This run uses the ASAP7 PDK with modified .lib files. The gates' delay, capacitance and power values were changed, so the results differ from those of the original ASAP7. The other PDK files (.lef, .gds, wire RC) are unchanged.

### src/rtl/async_fifo_core.sv
// rtl/async_fifo_core.sv - single-clock FWFT FIFO, 8 x 16-bit, async active-high reset
module async_fifo_core #(
  parameter int DATA_WIDTH = 16,
  parameter int ADDR_WIDTH = 3
) (
  input  logic                  clk,
  input  logic                  rst,
  input  logic                  wr_en,
  input  logic [DATA_WIDTH-1:0] wr_data,
  input  logic                  rd_en,
  output logic [DATA_WIDTH-1:0] rd_data,
  output logic                  full,
  output logic                  empty
);

  localparam int DEPTH = 1 << ADDR_WIDTH;

  logic [DATA_WIDTH-1:0] mem [DEPTH];
  logic [ADDR_WIDTH:0]   wr_ptr;
  logic [ADDR_WIDTH:0]   rd_ptr;
  logic                  wr_accept;
  logic                  rd_accept;

  // Wrap bit distinguishes full from empty when the addresses coincide.
  assign empty = (wr_ptr == rd_ptr);
  assign full  = (wr_ptr[ADDR_WIDTH] != rd_ptr[ADDR_WIDTH]) &&
                 (wr_ptr[ADDR_WIDTH-1:0] == rd_ptr[ADDR_WIDTH-1:0]);

  assign wr_accept = wr_en && !full;
  assign rd_accept = rd_en && !empty;

  assign rd_data = empty ? '0 : mem[rd_ptr[ADDR_WIDTH-1:0]];

  always_ff @(posedge clk) begin
    if (wr_accept && !rst) begin
      mem[wr_ptr[ADDR_WIDTH-1:0]] <= wr_data;
    end
  end

  always_ff @(posedge clk or posedge rst) begin
    if (rst) begin
      wr_ptr <= '0;
      rd_ptr <= '0;
    end else begin
      if (wr_accept) wr_ptr <= wr_ptr + 1'b1;
      if (rd_accept) rd_ptr <= rd_ptr + 1'b1;
    end
  end

endmodule

### config.mk
export PLATFORM = asap7
export DESIGN_NAME = async_fifo_core
export DESIGN_NICKNAME = d
export VERILOG_FILES = /design/src/rtl/async_fifo_core.sv
export SDC_FILE = /design/constraint.sdc
export NUM_CORES = 1
export LEC_CHECK = 0
export BUFFER_PORTS_ARGS = -buffer_cell BUFx2_ASAP7_75t_R
export CORE_ASPECT_RATIO = 1.1
export CORE_MARGIN = 1.2
export CORE_UTILIZATION = 40
export CORNER = TC
export DETAILED_ROUTE_END_ITERATION = 8
export PLACE_DENSITY = 0.69
export SYNTH_ARGS = -nofsm -noshare
export SYNTH_HDL_FRONTEND = slang
export SYNTH_SLANG_ARGS = --single-unit
export TC_NLDM_LIB_FILES = /design/modified/asap7sc7p5t_AO_RVT_TT_nldm_211120.lib /design/modified/asap7sc7p5t_INVBUF_RVT_TT_nldm_220122.lib /design/modified/asap7sc7p5t_OA_RVT_TT_nldm_211120.lib /design/modified/asap7sc7p5t_SIMPLE_RVT_TT_nldm_211120.lib /design/modified/asap7sc7p5t_SEQ_RVT_TT_nldm_220123.lib
### constraint.sdc
# times in ps, capacitances in fF
create_clock -name clk -period 320 [get_ports clk]
set_clock_uncertainty 10 [all_clocks]
set_input_delay 64 -clock clk [delete_from_list [all_inputs] [get_ports clk]]
set_output_delay 64 -clock clk [all_outputs]
set_load 0.5 [all_outputs]
### asap7_excerpts/config.mk
# From asap7/config.mk (excerpt)
# A value set with ?= is a default, which the design's own settings replace.
export DONT_USE_CELLS          = *x1p*_ASAP7* *xp*_ASAP7*
export DONT_USE_CELLS          += SDF* ICG*
export PLACE_DENSITY ?= 0.60
export MIN_ROUTING_LAYER       ?= M2
export MIN_CLK_ROUTING_LAYER   ?= M4
export MAX_ROUTING_LAYER       ?= M7
### asap7_excerpts/tech.lef
# From asap7/lef/asap7_tech_1x_201209.lef (excerpt)
LAYER M2
  TYPE ROUTING ;
  DIRECTION HORIZONTAL ;
  WIDTH 0.018 ;
  PITCH 0.045 0.036 ;
END M2
LAYER M3
  TYPE ROUTING ;
  DIRECTION VERTICAL ;
  PITCH 0.036 ;
  WIDTH 0.018 ;
END M3
LAYER M4
  TYPE ROUTING ;
  DIRECTION HORIZONTAL ;
  PITCH 0.048 ;
  WIDTH 0.024 ;
END M4
LAYER M5
  TYPE ROUTING ;
  DIRECTION VERTICAL ;
  PITCH 0.048 ;
  WIDTH 0.024 ;
END M5
LAYER M6
  TYPE ROUTING ;
  DIRECTION HORIZONTAL ;
  PITCH 0.064 ;
  WIDTH 0.032 ;
END M6
LAYER M7
  TYPE ROUTING ;
  DIRECTION VERTICAL ;
  PITCH 0.064 ;
  WIDTH 0.032 ;
  TYPE ROUTING ;
  DIRECTION VERTICAL ;
END M7
# From asap7/lef/asap7sc7p5t_28_R_1x_220121a.lef (excerpt)
SITE asap7sc7p5t
  CLASS CORE ;
  SIZE 0.054 BY 0.270 ;
END asap7sc7p5t
### asap7_excerpts/setRC.tcl
# From asap7/setRC.tcl (excerpt)
# kohm/um and fF/um, for estimates until the routed wires are extracted.
set_layer_rc -layer M2 -resistance 4.62311E-02 -capacitance 1.84542E-01
set_layer_rc -layer M3 -resistance 3.63251E-02 -capacitance 1.53955E-01
set_layer_rc -layer M4 -resistance 2.03083E-02 -capacitance 1.89434E-01
set_layer_rc -layer M5 -resistance 1.93005E-02 -capacitance 1.71593E-01
set_layer_rc -layer M6 -resistance 1.18619E-02 -capacitance 1.76146E-01
set_layer_rc -layer M7 -resistance 1.25311E-02 -capacitance 1.47030E-01
set_wire_rc -signal -resistance 3.23151E-02 -capacitance 1.73323E-01
set_wire_rc -clock -resistance 5.13971E-02 -capacitance 1.44549E-01
### asap7_excerpts/modified/cells.lib
/* Modified .lib (not the original ASAP7 values) */
/* An excerpt, not the whole library; the values are the modified ones that the flow read. Cells:
   for some kinds of gate, the type with the most instances after synthesis (run 1). Some cells of
   the worst setup path after synthesis (run 1) are included. Some of that path's arcs have their
   delay table, with only the index points near the path's slews and loads. Of an arc's conditions,
   only those that set its delay on the path are kept. Further tables are examples, with their first
   few index points only. Units and nominal conditions, the same in each file, are given once. Other
   cells, attributes and tables are omitted. */
/* /design/modified/asap7sc7p5t_AO_RVT_TT_nldm_211120.lib (modified) */
library (asap7sc7p5t_AO_RVT_TT_nldm_211120) {
  delay_model : table_lookup;
  capacitive_load_unit (1,ff);
  leakage_power_unit : "1pW";
  time_unit : "1ps";
  voltage_unit : "1V";
  input_threshold_pct_fall : 50;
  input_threshold_pct_rise : 50;
  nom_voltage : 0.7;
  output_threshold_pct_fall : 50;
  output_threshold_pct_rise : 50;
  slew_lower_threshold_pct_fall : 10;
  slew_lower_threshold_pct_rise : 10;
  slew_upper_threshold_pct_fall : 90;
  slew_upper_threshold_pct_rise : 90;
  lu_table_template (delay_template_7x7_x1) {
    variable_1 : input_net_transition;
    variable_2 : total_output_net_capacitance;
  }
  cell (AO21x1_ASAP7_75t_R) {
    area : 0.08748;
    leakage_power () {
      value : 126.186;
    }
    pin (Y) {
      direction : output;
      function : "(A1 * A2) + (B)";
      max_capacitance : 46.08;
      timing () {
        related_pin : "A1";
        timing_sense : positive_unate;
        timing_type : combinational;
        cell_rise (delay_template_7x7_x1) {
          index_1 ("5, 10, 20");
          index_2 ("0.72, 1.44");
          values ( \
            "23.055, 27.5802", \
            "24.587, 29.1099", \
            "27.401, 31.9287" \
          );
        }
      }
    }
    pin (A1) {
      direction : input;
      capacitance : 0.639429;
    }
    pin (A2) {
      direction : input;
      capacitance : 0.655523;
    }
    pin (B) {
      direction : input;
      capacitance : 0.656348;
    }
  }
}
/* /design/modified/asap7sc7p5t_INVBUF_RVT_TT_nldm_220122.lib (modified) */
library (asap7sc7p5t_INVBUF_RVT_TT_nldm_211120) {
  lu_table_template (delay_template_7x7_x1) {
    variable_1 : input_net_transition;
    variable_2 : total_output_net_capacitance;
  }
  power_lut_template (power_template_7x7_x1) {
    variable_1 : input_transition_time;
    variable_2 : total_output_net_capacitance;
  }
  cell (BUFx2_ASAP7_75t_R) {
    area : 0.0729;
    leakage_power () {
      value : 271.488;
    }
    pin (Y) {
      direction : output;
      function : "A";
      max_capacitance : 92.16;
      timing () {
        related_pin : "A";
        timing_sense : positive_unate;
        timing_type : combinational;
        cell_rise (delay_template_7x7_x1) {
          index_1 ("10, 20, 40");
          index_2 ("5.76, 11.52, 23.04");
          values ( \
            "27.2457, 38.2929, 60.2095", \
            "30.2737, 41.3183, 63.2802", \
            "35.638, 46.7298, 68.6354" \
          );
        }
      }
    }
    pin (A) {
      direction : input;
      capacitance : 0.571679;
    }
  }
  cell (INVx1_ASAP7_75t_R) {
    area : 0.04374;
    leakage_power () {
      value : 74.1803;
    }
    pin (Y) {
      direction : output;
      function : "!A";
      max_capacitance : 46.08;
      timing () {
        related_pin : "A";
        timing_sense : negative_unate;
        timing_type : combinational;
        cell_rise (delay_template_7x7_x1) {
          index_1 ("5, 10");
          index_2 ("0.72, 1.44, 2.88");
          values ( \
            "9.18651, 13.0889, 20.7154", \
            "11.5701, 15.4491, 23.0262" \
          );
        }
      }
      internal_power () {
        related_pin : "A";
        rise_power (power_template_7x7_x1) {
          index_1 ("5, 10, 20");
          index_2 ("0.72, 1.44, 2.88");
          values ( \
            "0.226131, 0.232048, 0.236045", \
            "0.216201, 0.221783, 0.223492", \
            "0.212719, 0.216247, 0.223261" \
          );
        }
      }
    }
    pin (A) {
      direction : input;
      capacitance : 0.793508;
    }
  }
}
/* /design/modified/asap7sc7p5t_OA_RVT_TT_nldm_211120.lib (modified) */
library (asap7sc7p5t_OA_RVT_TT_nldm_211120) {
  lu_table_template (delay_template_7x7_x1) {
    variable_1 : input_net_transition;
    variable_2 : total_output_net_capacitance;
  }
  power_lut_template (power_template_7x7_x1) {
    variable_1 : input_transition_time;
    variable_2 : total_output_net_capacitance;
  }
  cell (OA21x2_ASAP7_75t_R) {
    area : 0.10206;
    leakage_power () {
      value : 215.165;
    }
    pin (Y) {
      direction : output;
      function : "(A1 * B) + (A2 * B)";
      max_capacitance : 92.16;
      timing () {
        related_pin : "B";
        timing_sense : positive_unate;
        timing_type : combinational;
        when : "(A1 * !A2)";
        cell_rise (delay_template_7x7_x1) {
          index_1 ("10, 20, 40");
          index_2 ("1.44, 2.88, 5.76");
          values ( \
            "27.7618, 32.2097, 39.9452", \
            "30.5312, 34.972, 42.6935", \
            "35.4472, 39.942, 47.7311" \
          );
        }
      }
      internal_power () {
        related_pin : "B";
        when : "(!A1 * A2)";
        rise_power (power_template_7x7_x1) {
          index_1 ("5, 10, 20");
          index_2 ("1.44, 2.88");
          values ( \
            "0.267746, 0.280685", \
            "0.262038, 0.274587", \
            "0.255587, 0.261397" \
          );
        }
      }
    }
    pin (A1) {
      direction : input;
      capacitance : 0.798745;
    }
    pin (A2) {
      direction : input;
      capacitance : 0.842243;
    }
    pin (B) {
      direction : input;
      capacitance : 0.824622;
    }
  }
}
/* /design/modified/asap7sc7p5t_SIMPLE_RVT_TT_nldm_211120.lib (modified) */
library (asap7sc7p5t_SIMPLE_RVT_TT_nldm_211120) {
  lu_table_template (delay_template_7x7_x1) {
    variable_1 : input_net_transition;
    variable_2 : total_output_net_capacitance;
  }
  cell (AND3x1_ASAP7_75t_R) {
    area : 0.08748;
    leakage_power () {
      value : 171.292;
    }
    pin (Y) {
      direction : output;
      function : "(A * B * C)";
      max_capacitance : 46.08;
      timing () {
        related_pin : "A";
        timing_sense : positive_unate;
        timing_type : combinational;
        cell_rise (delay_template_7x7_x1) {
          index_1 ("5, 10");
          index_2 ("0.72, 1.44, 2.88");
          values ( \
            "26.7219, 31.3364, 39.2281", \
            "28.3028, 32.975, 40.7761" \
          );
        }
      }
    }
    pin (A) {
      direction : input;
      capacitance : 0.589755;
    }
    pin (B) {
      direction : input;
      capacitance : 0.553015;
    }
    pin (C) {
      direction : input;
      capacitance : 0.55229;
    }
  }
  cell (NAND2x1_ASAP7_75t_R) {
    area : 0.08748;
    leakage_power () {
      value : 83.0243;
    }
    pin (Y) {
      direction : output;
      function : "(!A) + (!B)";
      max_capacitance : 46.08;
      timing () {
        related_pin : "A";
        timing_sense : negative_unate;
        timing_type : combinational;
        cell_rise (delay_template_7x7_x1) {
          index_1 ("5, 10, 20");
          index_2 ("0.72, 1.44");
          values ( \
            "14.0091, 18.0108", \
            "16.3249, 20.4579", \
            "21.2634, 25.3186" \
          );
        }
      }
    }
    pin (A) {
      direction : input;
      capacitance : 0.990183;
    }
    pin (B) {
      direction : input;
      capacitance : 0.990331;
    }
  }
  cell (NOR2x1_ASAP7_75t_R) {
    area : 0.08748;
    leakage_power () {
      value : 129.659;
    }
    pin (Y) {
      direction : output;
      function : "(!A * !B)";
      max_capacitance : 46.08;
      timing () {
        related_pin : "A";
        timing_sense : negative_unate;
        timing_type : combinational;
        cell_rise (delay_template_7x7_x1) {
          index_1 ("5, 10, 20");
          index_2 ("0.72, 1.44, 2.88");
          values ( \
            "8.16661, 10.6354, 15.4988", \
            "9.48967, 11.9779, 16.8667", \
            "11.5903, 14.3591, 19.2741" \
          );
        }
      }
    }
    pin (A) {
      direction : input;
      capacitance : 1.38188;
    }
    pin (B) {
      direction : input;
      capacitance : 1.40371;
    }
  }
  cell (OR3x1_ASAP7_75t_R) {
    area : 0.08748;
    leakage_power () {
      value : 107.677;
    }
    pin (Y) {
      direction : output;
      function : "(A) + (B) + (C)";
      max_capacitance : 46.08;
    }
    pin (A) {
      direction : input;
      capacitance : 0.715726;
    }
    pin (B) {
      direction : input;
      capacitance : 0.669205;
    }
    pin (C) {
      direction : input;
      capacitance : 0.669551;
    }
  }
  cell (OR4x1_ASAP7_75t_R) {
    area : 0.10206;
    pin (Y) {
      direction : output;
      function : "(A) + (B) + (C) + (D)";
      max_capacitance : 46.08;
      timing () {
        related_pin : "C";
        timing_sense : positive_unate;
        timing_type : combinational;
        cell_rise (delay_template_7x7_x1) {
          index_1 ("5, 10, 20, 40");
          index_2 ("0.72, 1.44, 2.88");
          values ( \
            "12.3034, 14.9428, 19.9374", \
            "13.7881, 16.4268, 21.4205", \
            "16.5074, 19.1415, 24.1385", \
            "20.3684, 23.05, 28.0644" \
          );
        }
      }
    }
    pin (A) {
      direction : input;
      capacitance : 0.721372;
    }
    pin (B) {
      direction : input;
      capacitance : 0.667745;
    }
    pin (C) {
      direction : input;
      capacitance : 0.66281;
    }
    pin (D) {
      direction : input;
      capacitance : 0.686351;
    }
  }
  cell (TIEHIx1_ASAP7_75t_R) {
    area : 0.04374;
    leakage_power () {
      value : 0.885601;
    }
    pin (H) {
      direction : output;
      function : "1";
    }
  }
  cell (XNOR2x2_ASAP7_75t_R) {
    area : 0.16038;
    leakage_power () {
      value : 212.883;
    }
    pin (Y) {
      direction : output;
      function : "(A * B) + (!A * !B)";
      max_capacitance : 92.16;
    }
    pin (A) {
      direction : input;
      capacitance : 1.4298;
    }
    pin (B) {
      direction : input;
      capacitance : 1.38231;
    }
  }
  cell (XOR2x2_ASAP7_75t_R) {
    area : 0.16038;
    pin (Y) {
      direction : output;
      function : "(A * !B) + (!A * B)";
      max_capacitance : 92.16;
      timing () {
        related_pin : "B";
        timing_sense : negative_unate;
        timing_type : combinational;
        when : "A";
        cell_rise (delay_template_7x7_x1) {
          index_1 ("20, 40, 80");
          index_2 ("1.44, 2.88");
          values ( \
            "55.8543, 61.4637", \
            "64.5512, 70.258", \
            "76.9624, 82.5686" \
          );
        }
      }
    }
    pin (A) {
      direction : input;
      capacitance : 1.35363;
    }
    pin (B) {
      direction : input;
      capacitance : 1.42889;
    }
  }
}
/* /design/modified/asap7sc7p5t_SEQ_RVT_TT_nldm_220123.lib (modified) */
library (asap7sc7p5t_SEQ_RVT_TT_nldm_220123) {
  lu_table_template (delay_template_7x7) {
    variable_1 : input_net_transition;
    variable_2 : total_output_net_capacitance;
  }
  power_lut_template (passive_power_template_7x1) {
    variable_1 : input_transition_time;
  }
  cell (DFFASRHQNx1_ASAP7_75t_R) {
    area : 0.37908;
    pin (QN) {
      direction : output;
      function : "IQN";
      max_capacitance : 46.08;
      timing () {
        related_pin : "CLK";
        timing_sense : non_unate;
        timing_type : rising_edge;
        cell_fall (delay_template_7x7) {
          index_1 ("5, 10");
          index_2 ("2.88, 5.76, 11.52");
          values ( \
            "88.7253, 106.452, 134.983", \
            "91.0079, 108.734, 137.272" \
          );
        }
      }
    }
    pin (CLK) {
      direction : input;
      capacitance : 0.523076;
    }
    pin (D) {
      direction : input;
      capacitance : 0.634697;
    }
    pin (RESETN) {
      direction : input;
      capacitance : 0.835963;
    }
    pin (SETN) {
      direction : input;
      capacitance : 1.21978;
    }
    ff (IQN,IQNN) {
      clear : "!SETN";
      clocked_on : "CLK";
      next_state : "!D";
      preset : "!RESETN";
    }
  }
  cell (DFFHQNx1_ASAP7_75t_R) {
    area : 0.2916;
    leakage_power () {
      value : 261.9;
    }
    pin (QN) {
      direction : output;
      function : "IQN";
      max_capacitance : 46.08;
    }
    pin (CLK) {
      direction : input;
      capacitance : 0.536452;
      internal_power () {
        when : "(!D * !QN)";
        fall_power (passive_power_template_7x1) {
          index_1 ("5, 10, 20");
          values ( \
            "0.964046, 0.95828, 0.94837" \
          );
        }
      }
    }
    pin (D) {
      direction : input;
      capacitance : 0.631469;
    }
    ff (IQN,IQNN) {
      clocked_on : "CLK";
      next_state : "!D";
    }
  }
}
(results with the modified .lib)
== The excerpt's cells in the synthesized netlist (run 1) ==
{| class="wikitable"
|+ Cells by type
! cell !! count !! area of all instances (sq um)
|-
| INVx1 || 135 || 5.905
|-
| DFFHQNx1 || 128 || 37.325
|-
| OA21x2 || 113 || 11.533
|-
| AND3x1 || 66 || 5.774
|-
| NAND2x1 || 65 || 5.686
|-
| OR3x1 || 64 || 5.599
|-
| AO21x1 || 56 || 4.899
|-
| BUFx2 || 53 || 3.864
|-
| DFFASRHQNx1 || 8 || 3.033
|-
| XNOR2x2 || 5 || 0.802
|-
| OR4x1 || 5 || 0.510
|-
| NOR2x1 || 5 || 0.437
|-
| XOR2x2 || 1 || 0.160
|-
| TIEHIx1 || 1 || 0.044
|-
| types not in the excerpt (17) || 124 || 15.790
|-
| total || 829 || 101.360
|}

== Slew, load and delay along the worst setup path after synthesis (run 1) ==
Ideal clock, no wire load.

* Kind: register -> output
* Clock arrival at the launching flip-flop: 0.0 ps

{| class="wikitable"
|+ Arc by arc
! cell !! pins !! transitions !! slew at the input (ps) !! fanout !! load (fF) !! arc delay (ps)
|-
| DFFASRHQNx1 || CLK -> QN || rise -> fall || 0.0 || 3 || 4.86 || 98.6
|-
| XOR2x2 || B -> Y || fall -> rise || 66.9 || 1 || 0.65 || 69.8
|-
| OR4x1 || C -> Y || rise -> rise || 15.6 || 3 || 1.67 || 18.8
|-
| BUFx2 || A -> Y || rise -> rise || 15.7 || 10 || 8.00 || 33.3
|-
| BUFx2 || A -> Y || rise -> rise || 37.1 || 10 || 8.22 || 39.6
|-
| OA21x2 || B -> Y || rise -> rise || 38.2 || 1 || 0.50 || 32.1
|}

* Data arrival time: 292.1 ps
* Required time: 246.0 ps
* Setup slack: -46.1 ps

(results with the modified .lib)
==> results of run 1 <==
Yosys cell counts:
library cell             number
INVx1_ASAP7_75t_R           135
DFFHQNx1_ASAP7_75t_R        128
OA21x2_ASAP7_75t_R          113
AND3x1_ASAP7_75t_R           66
NAND2x1_ASAP7_75t_R          65
OR3x1_ASAP7_75t_R            64
AO21x1_ASAP7_75t_R           56
BUFx2_ASAP7_75t_R            53
AO21x2_ASAP7_75t_R           40
OA211x2_ASAP7_75t_R          32
DFFASRHQNx1_ASAP7_75t_R       8
BUFx12f_ASAP7_75t_R           7
BUFx6f_ASAP7_75t_R            7
BUFx4f_ASAP7_75t_R            6
BUFx3_ASAP7_75t_R             5
NOR2x1_ASAP7_75t_R            5
OR4x1_ASAP7_75t_R             5
XNOR2x2_ASAP7_75t_R           5
NAND2x2_ASAP7_75t_R           4
NOR2x2_ASAP7_75t_R            4
XOR2x1_ASAP7_75t_R            4
AND2x2_ASAP7_75t_R            3
AND4x1_ASAP7_75t_R            3
OR5x1_ASAP7_75t_R             3
AND5x2_ASAP7_75t_R            2
AND3x2_ASAP7_75t_R            1
AOI21x1_ASAP7_75t_R           1
INVx13_ASAP7_75t_R            1
TIEHIx1_ASAP7_75t_R           1
XNOR2x1_ASAP7_75t_R           1
XOR2x2_ASAP7_75t_R            1
registers in the layout, summed over array words and instances (netlist names):
name / count
mem: 128
rd_ptr: 4
wr_ptr: 4
routing by layer:
| metal | up-vias | track usage (%) | part of all wire [%] |
|---|---|---|---|
| M4 | 26 | 2.55 | 14 |
| M5 | 0 | 1.72 | 1.3 |
| M6 | 0 | 0 | 0 |
| M2 | 4202 | 22.9 | 36 |
| M1 | 2923 | - | - |
| M3 | 636 | 18.8 | 49 |
| M7 | - | 0 | 0 |
critical path, cell delays in order, from the launching register on:
cell                     delay [ps]
DFFASRHQNx1_ASAP7_75t_R          79
BUFx3_ASAP7_75t_R                28
BUFx12f_ASAP7_75t_R              22
BUFx12f_ASAP7_75t_R              19
NAND2x1_ASAP7_75t_R              12
OA211x2_ASAP7_75t_R              46
AO21x1_ASAP7_75t_R               35
OA21x2_ASAP7_75t_R               32
BUFx2_ASAP7_75t_R                18
where the power goes:
group          leakage, nW  internal (mW)  switching [mW]  total [mW]
Clock                 18.0          0.509           0.234       0.743
Sequential            35.1           1.64           0.152        1.79
Combinational          149           1.82           0.985        2.80
Total                  202           3.97            1.37        5.34
final cells by class:
class	instances	area, um2
multi-input cells	481	48.1
fillers	1148	122
clock buffers	27	5.82
clock inverters	5	0.394
repair buffers	158	22.0
tie cells	8	0.350
inverters	136	6.15
well taps	122	3.56
flip-flops and latches	136	40.4
kinds of logic (layout without fill, tap and decap cells):
family | count (synthesis) | count (layout) | share of synthesized area, %
xor gates and xnor gates | 11 | 11 | 1.81
DFF | 136 | 136 | 39.8
AOI/OAI and AO/OA | 242 | 242 | 24.0
and+or+nand+nor | 225 | 228 | 20.5
other | 1 | 8 | 0.0432
buffers and inverters | 214 | 326 | 13.8
what timing repair did:
item | CTS | global route
hold buffers | 1 | 0
gates resized for setup | 106 | 34
gates cloned | 24 | 5
setup buffers | 27 | 2
endpoints found under the setup margin | 154 | 154
endpoints found under the hold margin | 1 | 0
pin swaps | 69 | 26
worst min path at each step:
stage / from / endpoint / slack (ps) / cells after the start
global route: rd_en / rd_ptr[0] / 12 / 4
CTS: rst / wr_ptr[2] / 9 / 3
global placement: mem[3][14] / mem[3][14] / 84 / 2
floorplan: rst / rd_ptr[0] / 55 / 1
detailed placement: mem[3][11] / mem[3][11] / 84 / 2
finish: rst / rd_ptr[1] / 12 / 3
==> results.md, run 1 <==
- The cell at the root of the clock tree is BUFx4_ASAP7_75t_R.
- The routed design uses 1290 um of M3 wire.
- The final worst hold slack is 11.6 ps.
- The detailed router finished its first iteration with 149 violations.
- The number of buffers created by CTS is 17.
- The area growth from synthesis to layout is 25.0%.
- Clock tree synthesis found a total of 136 sinks.
- The pre-CTS setup slack is -45.9 ps.
- The H-tree was split into 4 levels.
- The clock slew seen by the registers of the worst setup and hold paths is 15 ps.
- Summed over all nets, the half-perimeter wirelength after detailed placement is 1510 um.
- The power density over the cells is 42,200 nW/um2.
- The worst setup slack for register-to-register paths is -93 ps.
- The fraction of the cycle the final worst path needs is 142%.
- The flow ran to the end, but the final reports show violations.
- The die is 17.6 um wide.
- The average wire per standard cell is 2.46 um.
- The synthesized design contains 136 register bits.
- In the layout the commonest cells are INVx1_ASAP7_75t_R (134), DFFHQNx1_ASAP7_75t_R (128), OA21x2_ASAP7_75t_R (113).
- The logic depth of the worst register-to-register path is 11.
- The number of inserted diodes is 0.
- The endpoint identified for the worst register-to-register timing path is mem[4][3].
- The first TritonRoute pass finished after 4 iterations.
- STA classifies the critical path startpoint as a flop.
- The number of placement rows is 61.
- Setup repair after global routing could not meet its margin everywhere.
- The routed length on M2 is 941 um.
- After synthesis the cells add up to 101 um2.
- The design area is 127 um2.
- In the routed layout, each cell is associated on average with a via count of 7.26.
- Averaged over all synthesized cells, the footprint is 0.122 um2.
- The final reports fail on negative setup slack.
- The relative max-transition margin is 80.2%.
- The number of setup violations in the final report is 154.
- The clock reaches the later pin of the worst-skew pair after 83 ps.
- The overall fraction of global-route tracks in use is 9.44%.
- In the synthesized netlist, the number of instances is 829.
- The maximum clock path buffer count is 2.
- The sum of negative setup slack is -11,304 ps.
- The first global-routing pass estimated 3870 um of wire.
- The number of library cell types mapped by synthesis is 31.
- The count of nets left with antenna violations once routing finished came out at 0.
- The worst setup path is captured at an output pin.
- The maximum fanout along the worst path is 7.
- The maximum number of pins on one net before global-route repair is 21.
- The number of failing hold endpoints at the final stage came to 0.
- After detailed routing, the total wire length is 2640 um.
- The min-delay analysis places its worst path in the category input port to asynchronous set/reset pin.
- 38 I/O pins were placed.
- The remaining global-route overflow is 0.
- The critical path data required time is 246 ps.
- TritonCTS built the clock tree.
- Sorting the synthesized cells by area gives the leading types as DFFHQNx1_ASAP7_75t_R (37%), OA21x2_ASAP7_75t_R (11%), INVx1_ASAP7_75t_R (5.8%), AND3x1_ASAP7_75t_R (5.7%), NAND2x1_ASAP7_75t_R (5.6%).
- From bottom edge to top edge, the die measures 19.1 um.
- Once layout is complete, the cells apart from fillers number 1,073.
- The final net count is 958.
- The max-slew violation count is 0.
- The sequential area share after synthesis is 39.8%.
- At the end of routability-driven placement, the weighted congestion stood at 0.558.
- The synthesis warning total is 1.
- Once the floorplan was initialized, standard cells occupied 40.7% of the core.
- The number of global-route vias before repair came to 6,882.
- The core region is 249 um2.
- The data arrival time of the critical path is 380 ps.
- The area of the die is 336 um2.
- The largest total area in the synthesized netlist belongs to DFFHQNx1_ASAP7_75t_R.
- For this block, the via count after detailed routing is 7,787.
- The post-route minimum period is 454 ps.
- Port buffering added 37 buffers.
- The startpoint of the most critical register-to-register path is rd_ptr[1].
- Based on the critical path, the design can be clocked at up to 2.20 GHz.
- The completed layout was analyzed and its total power is 5.34 mW.
- For this design the static power due to leakage is 202 nW.
- The tool flagged a number of max-cap violations equal to 0.
- The worst setup path startpoint is rd_ptr[1].
- Summing all placed instances gives a cell area of 108 um2.
- The critical path ends at rd_data[8].
- The DRC violation count after routing is 0.
- Across the VDD grid, the largest voltage drop is 0.0131 V.
- In this run the biggest area consumer among cell types represents 36.8% of the synthesized area.
- The post-layout utilization of the core is 50.9%.
- The transition time of the tightest slew-check pin is 63.4 ps.
- The M4 layer wire length in the routed design is 373 um.
- The critical path in this run is classified as flop to output pin.
- After layout, the worst setup slack is -134 ps.
- The most common library cell in the layout ignoring fill and taps is INVx1_ASAP7_75t_R.
- Of the cells placed in the final design, the portion with a size suffix greater than 1 is 43.2%.
- In this run, placement finished with an instance count of 984.
(Power assumes the default switching activity.)
==> inputs of run 2 (changes only) <==
Settings changed: CTS_BUF_LIST set to BUFx4_ASAP7_75t_R.
(results with the modified .lib)
==> run 2 against run 1 <==
Effect of this change: the run still ends with negative setup slack unresolved; critical path depth decreased by 1; flip-flop and latch count stayed put; register-to-register slack worse by 22 ps; fmax about the same; global-route usage decreased by 0.24 points; non-clock buffer count up 2; die area is the same; critical endpoint is now rd_data[4]; largest cell class unchanged.
==> results.md, run 2 (synthesized netlist as in run 1, its figures left out) <==
- After layout, the design draws a total of 4.98 mW.
- The max-slew violation count is 0.
- The number of DRC markers after the initial detailed-route iteration is 121.
- From left edge to right edge, the die measures 17.6 um.
- The startpoint of the most critical register-to-register path is rd_ptr[1].
- For the pin with the worst max-slew slack, the measured transition is 60.5 ps.
- The worst vdd rail ir drop is 0.0129 V.
- The worst hold path belongs to the class input port to asynchronous set/reset pin.
- The clock insertion delay at the later pin of the skew report is 74 ps.
- The first detailed-routing pass took 4 iterations.
- Across all setup checks in the final design, the least slack found is -134 ps.
- The top cell types in the final layout, fill and taps aside, are INVx1_ASAP7_75t_R (140), DFFHQNx1_ASAP7_75t_R (128), OA21x2_ASAP7_75t_R (113).
- The number of global-route vias before repair is 6,806.
- The number of inserted diodes is 0.
- The routed wire length is 2610 um.
- The congestion estimate from routability-driven global placement came to 0.558.
- The final worst hold slack is 14.8 ps.
- Tracing the worst setup path back leads to its startpoint at rd_ptr[1].
- Excluding fillers, the count of instances in the completed layout stands at 1,075.
- The fraction of the cycle the final worst path needs is 142%.
- In this run, CTS created clock tree buffers numbering 17.
- The tree built by TritonCTS fans out to 136 sinks.
- The worst flop-to-flop path endpoint is mem[0][14].
- The logic depth of the worst register-to-register path is 12.
- The startpoint type of the worst setup path is a flop.
- Setup violations remaining at the end of the flow were counted as 154.
- The checks that failed: negative setup slack.
- The layout overhead on the synthesized area is 21.9%.
- After routing, the total negative slack on setup checks comes to -15,371 ps.
- 38 I/O pins were placed.
- After clock tree synthesis, the clock-pin slew on the worst setup and hold paths is 25 ps.
- The die is 19.1 um tall.
- Dividing total power by cell area gives a power density of 40,300 nW/um2.
- Subtracting the final worst setup slack from the clock period gives 454 ps.
- Setup repair after global routing could not meet its margin everywhere.
- The cell at the root of the clock tree is BUFx4_ASAP7_75t_R.
- The overall fraction of global-route tracks in use is 9.20%.
- The final net count is 960.
- The flow ran to the end, but the final reports show violations.
- The tool flagged a number of max-cap violations equal to 0.
- The number of flip-flops in the largest register is 128.
- In this run the tool buffered the top-level ports with 37 buffer cells.
- The maximum achievable frequency is 2.20 GHz.
- The critical path start-end classification is flop to output pin.
- The detail route stage leaves a number of antenna-violating nets equal to 0.
- The floorplan step defined a die boundary enclosing 336 um2.
- The effective utilization at floorplan is 40.7%.
- The detailed-route via count is 7,834.
- The global-route wire length before repair is 3780 um.
- The maximum fanout along the worst path is 11.
- In this run the standard cell core region covers 249 um2.
- Setup slack on the worst reg-to-reg path comes out at -115 ps.
- The cell count after placement is 984.
- The relative max-transition margin is 81.1%.
- The cell leakage power is 190 nW.
- The maximum number of pins on one net before global-route repair is 21.
- For the worst setup path, the data arrival time is 380 ps.
- Row generation in the floorplan step produced 61 rows.
- Leaving out fill and tap cells, the most frequent cell in the layout is INVx1_ASAP7_75t_R.
- The maximum level of the CTS H-tree is 4.
- The number of failing hold endpoints at the final stage is 0.
- The clock passes through at most 2 buffers.
- After detailed routing, the number of vias per cell comes to 7.29.
- The share of post-route cells with drive strength above 1 is 42.8%.
- The HPWL after detailed placement is 1510 um.
- The remaining global-route overflow is 0.
- The worst setup path is captured at an output pin.
- At the worst endpoint, the required time is 246 ps.
- TritonCTS built the clock tree.
- The average wire per standard cell is 2.43 um.
- The DRC violation count after routing is 0.
## run 2: changes by cell type in the layout (fill, tap and decap cells not counted), moves of 2 or more
| cell | previous run | this run |
|---|---|---|
| INVx1_ASAP7_75t_R | 134 | 140 |
| BUFx6f_ASAP7_75t_R | 50 | 52 |
| BUFx3_ASAP7_75t_R | 45 | 41 |
| BUFx2_ASAP7_75t_R | 25 | 28 |
| BUFx4_ASAP7_75t_R | 2 | 19 |
| BUFx24_ASAP7_75t_R | 4 | 0 |
| BUFx10_ASAP7_75t_R | 16 | 0 |
| BUFx4f_ASAP7_75t_R | 12 | 6 |
| INVx4_ASAP7_75t_R | 1 | 5 |
## run 2: report_power, final
group	internal, mW	switching [mW]	total, mW
registers	1.63	0.151	1.78
logic	1.83	0.993	2.83
clock network	0.154	0.216	0.370
total	3.62	1.36	4.98
## run 2: layout make-up
cell class,count,area [um2]
Timing Repair Buffer,160,22.2
Multi-Input combinational cell,481,48.2
Clock buffer,17,1.74
Tap cell,122,3.56
Sequential cell,136,40.4
Inverter,136,6.15
Fill cell,1170,125
Tie cell,8,0.350
Clock inverter,15,1.01
## run 2: metal layers
layer	GRT usage (%)	vias to the layer above	routed length, um
M3	18.0	614	1240
M7	0	-	0
M6	0	0	0
M2	22.4	4263	980
M5	1.75	0	36
M4	2.85	29	353
M1	-	2928	-
## run 2: worst max-delay path, cell delays in order, from the launching register on
cell and delay [ps]:
DFFASRHQNx1_ASAP7_75t_R 85, BUFx3_ASAP7_75t_R 31, BUFx12f_ASAP7_75t_R 21, XOR2x1_ASAP7_75t_R 43, OR4x1_ASAP7_75t_R 43, BUFx6f_ASAP7_75t_R 25
OA21x2_ASAP7_75t_R 29, BUFx3_ASAP7_75t_R 18
## run 2: worst max-delay path by stage
| stage | endpoint | slack [ps] | cells after the start |
|---|---|---|---|
| after CTS | rd_data[8] | -131 | 8 |
| after detailed placement | rd_data[5] | -46 | 7 |
| final | rd_data[4] | -134 | 7 |
| after global placement | rd_data[0] | -47 | 7 |
| after floorplan | mem[3][0] | -44 | 8 |
| after global routing | rd_data[4] | -145 | 7 |
## run 2: timing repair
action	CTS	global route
pin swaps	78	59
setup buffers	22	8
setup endpoints to repair	154	154
endpoints found under the hold margin	1	0
hold buffers	1	0
gates cloned	23	8
resized for setup	97	45
## run 2: through the flow
stage	cell area, um2	worst slack, ps	utilization, %
2_1_floorplan	103	-44.1	-
3_3_place_gp	108	-46.7	43.3
3_5_place_dp	108	-45.9	43.3
4_1_cts	120	-131	48.3
5_1_grt	124	-145	49.6
6_report	124	-134	49.6
==> inputs of run 3 (changes only) <==
Settings changed: PLACE_DENSITY 0.69 to 0.68.
(results with the modified .lib)
==> run 3 against run 2 <==
Effect of this change: the run still ends with negative setup slack unresolved; sequential power barely moved; total power is 4.8% lower; core utilization fell by 1.6 points; clock power hardly changed; count of clock-buffer cells in the layout stayed put; cell area fell by 3.2%; worst hold slack got worse by 8.0 ps; non-clock buffer count fell by 16; final cell count fell by 1.6%; via count down 2.4%; largest cell class unchanged; highest routed layer unchanged.
==> results.md, run 3 (synthesized netlist as in run 1, its figures left out) <==
- In this run the power density over the cells is 39,600 nW/um2.
- The cell sitting at the root of the clock tree is a BUFx4_ASAP7_75t_R.
- The number of global-route vias before repair came to 6,766.
- The clock insertion delay at the later pin of the skew report is 75 ps.
- The startpoint type of the worst setup path is a flop.
- The via density per instance is 7.23.
- The post-route netlist has 41.0% of its cells at a drive strength greater than 1.
- The maximum clock path buffer count is 2.
- The first global-routing pass estimated 3730 um of wire.
- The startpoint of the most critical register-to-register path is rd_ptr[1].
- The path class of the tightest hold or removal check is input port to asynchronous set/reset pin.
- Detailed routing inserted a total of 7,646 vias.
- The number of top-level pins is 38.
- Setup repair after global routing could not meet its margin everywhere.
- The area of the core is 249 um2.
- The layout overhead on the synthesized area is 18.0%.
- The HPWL after detailed placement is 1480 um.
- The maximum level of the CTS H-tree is 4.
- Setup violations remaining at the end of the flow were counted as 154.
- The element type at the critical path end is an output pin.
- From left edge to right edge, the die measures 17.6 um.
- The final net count is 943.
- Hold timing on the final database bottoms out at a slack of 6.74 ps.
- The number of failing hold endpoints at the final stage is 0.
- The maximum fanout along the worst path is 28.
- The first routing iteration left 141 violations.
- The M4 layer wire length in the routed design is 279 um.
- The number of routed nets with antenna violations is 0.
- The average wire per standard cell is 2.36 um.
- At the pin with the least slew margin, the transition time is 63.5 ps.
- After detailed routing, the wire length on M2 is 988 um.
- In this run the static leakage power is 175 nW.
- The number of flip-flops in the largest register is 128.
- The vertical die dimension is 19.1 um.
- The library cell used most frequently in the layout, excluding fill and tap cells, is INVx1_ASAP7_75t_R.
- The sum of negative setup slack is -9820 ps.
- Across all register-to-register paths, the minimum setup slack is -83 ps.
- The remaining global-route overflow is 0.
- The post-route minimum period is 456 ps.
- The slack of the critical path is -136 ps.
- The critical path start-end classification is flop to output pin.
- In this run the core area contains 61 standard-cell rows.
- The congestion estimate from routability-driven global placement came to 0.551.
- The max-slew violation count was 0.
- The library cells used most frequently in the layout, excluding fill and tap cells, are INVx1_ASAP7_75t_R (140), DFFHQNx1_ASAP7_75t_R (128), OA21x2_ASAP7_75t_R (113).
- Summed over all nets, wire length on M3 after detailed routing comes to 1190 um.
- The number of sinks on the clock net is 136.
- Headroom to the max-slew limit came out at 80.1%.
- The repair_antennas step left the layout with diodes totalling 0.
- Before antenna repair, the detailed router went through 4 iterations.
- TritonCTS built the clock tree.
- The checks that failed: negative setup slack.
- For the worst setup path, the data arrival time is 382 ps.
- The worst vdd rail ir drop is 0.0133 V.
- The clock slew seen by the registers of the worst setup and hold paths is 26 ps.
- The logic depth of the worst register-to-register path is 12.
- The overall fraction of global-route tracks in use is 8.99%.
- Derived from the worst setup path, the maximum achievable clock frequency is 2.19 GHz.
- The run finished, with violations left.
- For this block, the routed nets add up to 2500 um of wire.
- The count of fill cells added during filler insertion is 1,200.
- The count of input and output buffers is 37.
- The worst flop-to-flop path endpoint is mem[6][5].
- At the worst endpoint, the required time is 246 ps.
- The max-cap violation count is 0.
- The maximum number of pins on one net before global-route repair is 31.
- The fraction of the cycle the final worst path needs is 143%.
- The initial utilization of the core area, before any placement, comes to 40.7%.
- The number of clock buffers added by TritonCTS is 17.
- The DRC violation count after routing is 0.
- The die covers 336 um2.
run 3: cell count changes in the layout (fill, tap and decap cells not counted), sizes merged:
cell,delta
BUF,-16
AND2,-1
run 3: power by group:
| part | total (mW) | internal [mW] | switching (mW) |
|---|---|---|---|
| clock network | 0.369 | 0.153 | 0.215 |
| logic | 2.59 | 1.66 | 0.932 |
| registers | 1.78 | 1.63 | 0.146 |
run 3: through the flow:
stage	util [%]	cell area (um2)	std cells	total power, mW	worst slack [ps]
after floorplan	-	103	836	3.79	-44.1
after global placement	43.5	108	988	4.03	-51.1
after detailed placement	43.5	108	988	4.04	-51.5
after CTS	47.4	118	1051	4.66	-132
after global routing	48.0	120	1058	4.85	-146
final	48.0	120	1058	4.74	-136
run 3: critical path, stage by stage, from the launching register on:
cell and delay (ps):
DFFASRHQNx1_ASAP7_75t_R 90, BUFx6f_ASAP7_75t_R 34, BUFx12f_ASAP7_75t_R 24, BUFx3_ASAP7_75t_R 29, OA211x2_ASAP7_75t_R 38, AO21x1_ASAP7_75t_R 33, OA21x2_ASAP7_75t_R 30, BUFx2_ASAP7_75t_R 19
run 3: repair_timing:
action                     4_1_cts  5_1_grt
pin swaps                       70       23
cloned                          15        2
gates resized for setup         76       26
setup endpoints to repair      154      154
hold buffers                     1        0
hold endpoints to repair         1        0
setup buffers                   16        7
run 3: layout make-up:
type | instances | area (um2) | share of cell area [%]
clock inverter | 15 | 0.991 | 0.829
sequential | 136 | 40.4 | 33.7
inverter | 136 | 6.15 | 5.15
tap | 122 | 3.56 | 2.97
clock buffer | 17 | 1.74 | 1.45
multi-input combinational | 480 | 47.7 | 39.9
timing repair buffer | 144 | 18.8 | 15.7
tie | 8 | 0.350 | 0.293
run 3: worst max-delay path by stage:
stage	start	endpoint	slack, ps	cells after the start
2_1_floorplan	wr_ptr[3]	mem[3][0]	-44	8
3_3_place_gp	rd_ptr[1]	rd_data[9]	-51	8
3_5_place_dp	rd_ptr[1]	rd_data[10]	-51	7
4_1_cts	rd_ptr[1]	rd_data[3]	-132	8
5_1_grt	rd_ptr[1]	rd_data[5]	-146	7
6_report	rd_ptr[1]	rd_data[1]	-136	7
run 3: routing by layer:
metal  vias to the layer above  global-route usage (%)  part of all wire [%]
M1                        2892                       -                     -
M5                           0                    1.68                   1.4
M4                          36                    2.60                    11
M2                        4207                    22.3                    40
M7                           -                       0                     0
M3                         511                    17.3                    48
M6                           0                       0                     0
